==> config.mk <==
export PLATFORM = ihp-sg13g2
export DESIGN_NAME = counter
export DESIGN_NICKNAME = d
export VERILOG_FILES = /design/src/rtl/counter.sv
export SDC_FILE = /design/constraint.sdc
export NUM_CORES = 1
export LEC_CHECK = 0
export BUFFER_PORTS_ARGS = -buffer_cell sg13g2_buf_1
export CAP_MARGIN = 20
export CORE_AREA = 20 20 83 86
export CTS_BUF_LIST = sg13g2_buf_8
export CTS_CLUSTER_DIAMETER = 100
export CTS_CLUSTER_SIZE = 8
export DETAILED_ROUTE_END_ITERATION = 10
export DIE_AREA = 0 0 103 106
export PLACE_DENSITY = 0.31
export SLEW_MARGIN = 20
export SYNTH_ARGS = -nofsm -noshare
export SYNTH_HDL_FRONTEND = slang
export SYNTH_SLANG_ARGS = --single-unit
==> constraint.sdc <==
create_clock -name clk -period 1.6 [get_ports clk]
set_input_delay 0.16 -clock clk [delete_from_list [all_inputs] [get_ports clk]]
set_output_delay 0.16 -clock clk [all_outputs]
set_load 0.01 [all_outputs]
==> src/rtl/counter.sv <==
// counter: registered rising-edge counter on a 1-bit event input.
// Saturates at MAX_COUNT (WRAP=0) or wraps to 0 (WRAP=1).
// Optional input synchronizer: define COUNTER_SYNC_EN to insert a
// two-flop synchronizer ahead of edge detection (+2 cycles latency).
module counter #(
    parameter int unsigned MAX_COUNT = 7,
    parameter bit          WRAP      = 1'b0
) (
    input  logic       clk,
    input  logic       reset,
    input  logic       in,
    output logic [2:0] out
);

    localparam logic [2:0] MAX_V = 3'(MAX_COUNT);

    logic       in_s;
    logic       in_q;
    logic [2:0] out_q;
    logic [2:0] out_d;
    logic       rise;

`ifdef COUNTER_SYNC_EN
    logic sync1_q;
    logic sync2_q;

    // Two-flop synchronizer for the asynchronous event input.
    always_ff @(posedge clk) begin
        if (!reset) begin
            sync1_q <= 1'b0;
            sync2_q <= 1'b0;
        end else begin
            sync1_q <= in;
            sync2_q <= sync1_q;
        end
    end

    assign in_s = sync2_q;
`else
    assign in_s = in;
`endif

    assign rise = in_s & ~in_q;

    // Next count: step on a detected rising edge, saturate or wrap at MAX.
    always_comb begin
        out_d = out_q;
        if (rise) begin
            if (out_q >= MAX_V) begin
                out_d = WRAP ? '0 : MAX_V;
            end else begin
                out_d = out_q + 3'd1;
            end
        end
    end

    // Edge-detect history and count registers; reset wins over any edge.
    always_ff @(posedge clk) begin
        if (!reset) begin
            in_q  <= 1'b0;
            out_q <= '0;
        end else begin
            in_q  <= in_s;
            out_q <= out_d;
        end
    end

    assign out = out_q;

endmodule

==> results of run 1 <==
sequential cells by signal, summed over array words and instances (netlist names):
name  count
in_q      1
out       3
worst paths after layout:
| check | from | endpoint | slack [ns] | cells after the start |
|---|---|---|---|---|
| max | in_q | out[1] | 0.99 | 3 |
| min | in | in_q | 0.20 | 2 |
| max reg2reg | in_q | out[1] | 0.99 | 3 |
| min reg2reg | out[2] | out[2] | 0.31 | 2 |
per-stage QoR:
stage	worst slack [ns]	hold slack, ns	instance area (um^2)	total power [mW]	instances
2_1_floorplan	0.9846	0.2465	350.2	0.1525	21
3_3_place_gp	0.8722	0.3039	386.5	0.1576	26
3_5_place_dp	0.8630	0.3067	386.5	0.1577	26
4_1_cts	0.9764	0.2076	457.2	0.3318	29
5_1_grt	0.9459	0.2178	457.2	0.3424	29
6_report	0.9873	0.2031	457.2	0.3280	29
cell usage after synthesis:
cell | instances | area share, %
sg13g2_o21ai_1 | 1 | 2.8
sg13g2_nor2b_2 | 1 | 3.9
sg13g2_a21oi_1 | 1 | 2.8
sg13g2_and2_1 | 2 | 5.5
sg13g2_inv_1 | 1 | 1.7
sg13g2_a21o_1 | 1 | 3.9
sg13g2_nand2_1 | 1 | 2.2
sg13g2_and3_1 | 1 | 3.9
sg13g2_nand4_1 | 1 | 3.3
sg13g2_dfrbpq_1 | 4 | 60
sg13g2_nor2b_1 | 2 | 5.5
sg13g2_nand3_1 | 1 | 2.8
sg13g2_tiehi | 1 | 2.2
cells by family after synthesis:
| kind of cell | synth area share (%) |
|---|---|
| simple gates | 27.07 |
| other cells | 2.210 |
| flops | 59.67 |
| buf+inv | 1.657 |
| compound gates | 9.392 |
power groups by stage:
stage	logic (mW)	clock network [mW]	registers [mW]
after floorplan	0.00716	0	0.145
after global placement	0.0125	0	0.145
after detailed placement	0.0126	0	0.145
after CTS	0.0127	0.175	0.144
after global routing	0.0139	0.183	0.145
final	0.0122	0.172	0.144
final cells by class:
| class | instances | area share (%) |
|---|---|---|
| repair buffers | 5 | 7.937 |
| tie cells | 4 | 6.349 |
| flip-flops and latches | 4 | 42.86 |
| inverters | 1 | 1.190 |
| multi-input cells | 12 | 26.19 |
| clock buffers | 3 | 15.48 |
per-layer routing:
metal   wire (um)  GRT usage [%]  vias to the layer above
Metal5          0              0                        -
Metal4          0              0                        0
Metal3        328          2.140                        0
Metal2        217          1.701                       50
Metal1          -              -                       82
worst register-to-register path: stages (launching register included):
cell	delay, ns
sg13g2_dfrbpq_1	0.17
sg13g2_nor2b_2	0.09
sg13g2_a21o_1	0.13
sg13g2_and3_1	0.11
==> summary.txt, run 1 <==
Route
  – Final ANT Viol Nets: 0
  – Number of optimization iterations in the first detailed-route pass: 2
  – Sum of routed wire length over all layers: 546 um
  – Remaining routing DRC violations: 0
  – Detail-routed via count per cell: 4.552
  – Average routed wire per standard cell: 18.83 um
  – Total vias in the final route: 132
  – First DRT Iteration DRCs: 5

Die
  – Tap Cells: 0
  – Effective utilization at floorplan: 8.702%
  – Die outline width: 103 um
  – I/O pin count: 6
  – Die height: 106 um
  – Core Footprint: 3774 um^2
  – Die footprint: 10,920 um^2
  – # rows: 16

Yosys
  – Sequential share of the synthesized area: 59.67%
  – Synthesized netlist cell count: 18
  – Netlist area before placement: 328.4 um^2
  – Number of unique standard cell types used by synthesis: 13
  – Number of register bits inferred by synthesis: 4
  – Mean cell area of the mapped netlist: 18.24 um^2
  – Yosys synthesis warning count: 1

Worst setup path
  – Ordered list of cells on the worst path: nor2b_2 -> a21o_1 -> and3_1
  – Largest stage delay, worst path: 0.17 ns
  – Buffers plus inverters on the worst setup path: 0
  – Master of the slowest instance on the critical path: sg13g2_dfrbpq_1
  – Required time at the worst-slack endpoint: 1.60 ns
  – Crit end category: flop
  – Kind of cell with the highest combined delay on the critical path: simple AND/OR/NAND/NOR gates
  – Launching element type of the critical path: flop
  – Type of the setup path with the least slack: flop to flop
  – Worst endpoint data arrival time: 0.61 ns
  – Maximum fanout along the worst path: 5

GRT
  – Maximum number of pins on one net before global-route repair: 7
  – Total Routing Usage GR: 0.9826%
  – Antenna violations before repair: 0
  – Total congestion overflow: 0
  – Wire length of the first global-routing pass: 950 um
  – Number of global-route vias before repair: 158

Pwr
  – Power Internal: 0.2845 mW
  – Power per standard cell area: 717.4 nW/um^2
  – Switching part of the total: 13.21%
  – Fraction of power consumed by the clock network: 52.3%
  – Flop pwr share: 44.0%
  – Share of power burned in combinational logic: 3.7%
  – Static power due to leakage: 206.9 nW
  – Switching power: 0.04334 mW
  – Max rail drop VDD: 0.002284 V

CTS
  – H-Tree Depth: 1
  – Deepest clock path buffer count: 2
  – Number of sinks driven by the clock tree: 4
  – Insertion delay of the later-clocked pin in the worst-skew pair: 0.12 ns
  – Setup fix buffers added after clock tree synthesis: 0
  – CTS resizes: 0
  – Buffer cell driving the clock tree root: sg13g2_buf_8
  – Clock tree from TritonCTS: done
  – Clock-pin slew on the worst setup and hold paths: 0.02 ns
  – TritonCTS Buffers: 3
  – Count of hold buffers inserted by post-cts repair: 0

Finish
  – Area of the multi-input gates: 119.8 um^2
  – Reg area: 196.0 um^2
  – Commonest cells after routing, fill and taps aside: sg13g2_buf_1, sg13g2_dfrbpq_1, sg13g2_tiehi
  – Filler cells: 291
  – Final core utilization: 12.12%
  – Most common cell after layout, fill and taps aside: sg13g2_buf_1
  – Share of final-layout standard cells stronger than drive strength 1: 13.79%
  – Inserted Diodes: 0
  – # nets final: 34
  – Synthesis-to-layout area growth: 39.23%

STA
  – Setup TNS Final: 0 ns
  – Final critical-path share of the clock period: 38.29%
  – Clock period minus worst slack: 0.6127 ns
  – Highest achievable clock rate: 1632 MHz
  – Count of final max-slew check failures: 0
  – Final count of hold timing violations: 0
  – Max-fanout violation count: 0
  – RSZ-0062 raised after global routing: false
  – Layout Skew: 0.0004740 ns
  – Count of endpoints failing setup in the final report: 0
  – Measured slew at the worst slew-check pin: 0.1004 ns
  – Rel. slew slack: 95.99%

Run
  – Max-capacitance violation count: 0

Min path
  – Worst hold path class: primary input to flop

Placement
  – Port buffer count: 5
  – Routability congestion estimate from global placement: 0.4729

Outcome
  – Run status: finished clean
(Power assumes the default switching activity.)
==> run 2: changes to the inputs <==
Clock period 1.6 ns to 0.8 ns, I/O delays scaled along.
==> run 2 against run 1 <==
Effect of this change:
- design area unchanged
- clock power increased by 100%
- utilization unchanged
- cell count unchanged
- register-to-register slack got worse by 0.80 ns
- wire length increased by 6.8%
- sequential share of layout area unchanged
- combinational power increased by 100%
- sequential cell count unchanged
- global-route usage increased by 0.12 points
- setup slack got worse by 0.80 ns
- critical endpoint unchanged
==> summary.txt, run 2 (same netlist as run 1, synthesis figures left out) <==
Outcome
  – Run status: finished clean (unchanged)

Pwr
  – Static power due to leakage: 205.7 nW (was 206.9 nW)
  – Power per standard cell area: 1440 nW/um^2 (was 717.4 nW/um^2)
  – Switching power: 0.08940 mW (was 0.04334 mW)
  – Share of power burned in combinational logic: 3.7% (about the same)
  – Switching part of the total: 13.57% (was 13.21%)
  – Fraction of power consumed by the clock network: 52.5% (was 52.3%)
  – Flop pwr share: 43.8% (was 44.0%)
  – Max rail drop VDD: 0.003714 V (was 0.002284 V)
  – Power Internal: 0.5690 mW (was 0.2845 mW)

STA
  – Max-fanout violation count: 0 (unchanged)
  – Count of final max-slew check failures: 0 (unchanged)
  – RSZ-0062 raised after global routing: false (unchanged)
  – Highest achievable clock rate: 1639 MHz (was 1632 MHz)
  – Clock period minus worst slack: 0.6101 ns (was 0.6127 ns)
  – Final count of hold timing violations: 0 (unchanged)
  – Rel. slew slack: 96.04% (was 95.99%)
  – Count of endpoints failing setup in the final report: 0 (unchanged)
  – Setup TNS Final: 0 ns (unchanged)
  – Final critical-path share of the clock period: 76.26% (was 38.29%)
  – Measured slew at the worst slew-check pin: 0.09925 ns (was 0.1004 ns)
  – Layout Skew: 0.00006202 ns (was 0.0004740 ns)
  – Worst setup slack after layout: 0.1899 ns (was 0.9873 ns)

Route
  – Remaining routing DRC violations: 0 (unchanged)
  – Total vias in the final route: 135 (was 132)
  – First DRT Iteration DRCs: 9 (was 5)
  – Final ANT Viol Nets: 0 (unchanged)
  – Average routed wire per standard cell: 20.10 um (was 18.83 um)
  – Sum of routed wire length over all layers: 583 um (was 546 um)
  – Detail-routed via count per cell: 4.655 (was 4.552)
  – Number of optimization iterations in the first detailed-route pass: 2 (unchanged)

Worst setup path
  – Total stage count of the critical path: 3 (unchanged)
  – R2r worst-path depth: 3 (unchanged)
  – Required time at the worst-slack endpoint: 0.80 ns (was 1.60 ns)
  – Launching element type of the critical path: flop (unchanged)
  – Buffers plus inverters on the worst setup path: 0 (unchanged)
  – Master of the slowest instance on the critical path: sg13g2_dfrbpq_1 (unchanged)
  – Kind of cell with the highest combined delay on the critical path: simple AND/OR/NAND/NOR gates (unchanged)
  – Crit end category: flop (unchanged)
  – Worst endpoint data arrival time: 0.61 ns (about the same)
  – Ordered list of cells on the worst path: nor2b_2 -> a21o_1 -> and3_1 (unchanged)
  – Maximum fanout along the worst path: 5 (unchanged)
  – Type of the setup path with the least slack: flop to flop (unchanged)
  – Largest stage delay, worst path: 0.17 ns (about the same)

Placement
  – Worst setup timing slack at the placement stage: 0.1552 ns (was 0.8630 ns)
  – Port buffer count: 5 (unchanged)
  – Routability congestion estimate from global placement: 0.4731 (was 0.4729)
  – DP HPWL: 464.2 um

GRT
  – Number of global-route vias before repair: 147 (was 158)
  – Total congestion overflow: 0 (unchanged)
  – Antenna violations before repair: 0 (unchanged)
  – Wire length of the first global-routing pass: 979 um (was 950 um)
  – Total Routing Usage GR: 1.098% (was 0.9826%)
  – Maximum number of pins on one net before global-route repair: 7 (unchanged)

Die
  – Die height: 106 um (unchanged)
  – Die outline width: 103 um (unchanged)
  – # rows: 16 (unchanged)
  – Core Footprint: 3774 um^2 (unchanged)
  – Die footprint: 10,920 um^2 (unchanged)
  – I/O pin count: 6 (unchanged)
  – Tap Cells: 0 (unchanged)
  – Effective utilization at floorplan: 8.702% (unchanged)

CTS
  – CTS resizes: 0 (unchanged)
  – Clock-pin slew on the worst setup and hold paths: 0.02 ns (about the same)
  – Insertion delay of the later-clocked pin in the worst-skew pair: 0.12 ns (about the same)
  – H-Tree Depth: 1 (unchanged)
  – Buffer cell driving the clock tree root: sg13g2_buf_8 (unchanged)
  – Clock tree from TritonCTS: done (unchanged)
  – Number of sinks driven by the clock tree: 4 (unchanged)
  – Deepest clock path buffer count: 2 (unchanged)
  – TritonCTS Buffers: 3 (unchanged)
  – Count of hold buffers inserted by post-cts repair: 0 (unchanged)
  – Setup fix buffers added after clock tree synthesis: 0 (unchanged)

Finish
  – Inserted Diodes: 0 (unchanged)
  – Synthesis-to-layout area growth: 39.23% (unchanged)
  – Most common cell after layout, fill and taps aside: sg13g2_buf_1 (unchanged)
  – Number of flip-flops in the largest register: 3 (unchanged)
  – # nets final: 34 (unchanged)
  – Commonest cells after routing, fill and taps aside: sg13g2_buf_1, sg13g2_dfrbpq_1, sg13g2_tiehi (unchanged)
  – Share of final-layout standard cells stronger than drive strength 1: 13.79% (unchanged)
  – Final core utilization: 12.12% (unchanged)

Min path
  – Cell depth of the worst min-delay path: 2 (unchanged)
  – Worst hold path class: primary input to flop (unchanged)

Run
  – Max-capacitance violation count: 0 (unchanged)
## run 2: cell counts in the layout (fill, tap and decap cells not counted)
Identical to the previous run, type by type.
## run 2: per-stage QoR
| stage | cells | power [mW] | instance area (um^2) | hold WS [ns] |
|---|---|---|---|---|
| after global placement | 26 | 0.3151 | 386.5 | 0.2440 |
| after floorplan | 21 | 0.3050 | 350.2 | 0.1665 |
| final | 29 | 0.6586 | 457.2 | 0.1212 |
| after global routing | 29 | 0.6819 | 457.2 | 0.1348 |
| after detailed placement | 26 | 0.3153 | 386.5 | 0.2472 |
| after CTS | 29 | 0.6653 | 457.2 | 0.1213 |
## run 2: final timing paths
path / from / slack, ns / to
setup / recovery: in_q / 0.19 / out[1]
hold / removal: in / 0.12 / in_q
setup reg to reg: in_q / 0.19 / out[1]
hold reg to reg: out[2] / 0.30 / out[2]
## run 2: layer usage
metal | up-vias | wire (um) | track usage (%)
Metal4 | 0 | 15 | 0
Metal3 | 2 | 326 | 2.238
Metal2 | 52 | 241 | 2.115
Metal1 | 81 | - | -
Metal5 | - | 0 | 0
## run 2: power by group through the flow
stage,Sequential [mW],Clock [mW],Combinational (mW)
6_report,0.289,0.346,0.0245
5_1_grt,0.290,0.363,0.0285
4_1_cts,0.289,0.351,0.0251
3_5_place_dp,0.290,0,0.0250
3_3_place_gp,0.290,0,0.0250
2_1_floorplan,0.291,0,0.0143
## run 2: cell type report
class | instances | area (um^2)
Clock buffer | 3 | 70.76
Fill cell | 299 | 3317
Inverter | 1 | 5.443
Multi-Input combinational cell | 12 | 119.8
Sequential cell | 4 | 196.0
Tie cell | 4 | 29.03
Timing Repair Buffer | 5 | 36.29
## run 2: worst register-to-register path, stage by stage (launching register included)
cell             delay, ns
sg13g2_dfrbpq_1       0.17
sg13g2_nor2b_2        0.09
sg13g2_a21o_1         0.13
sg13g2_and3_1         0.11
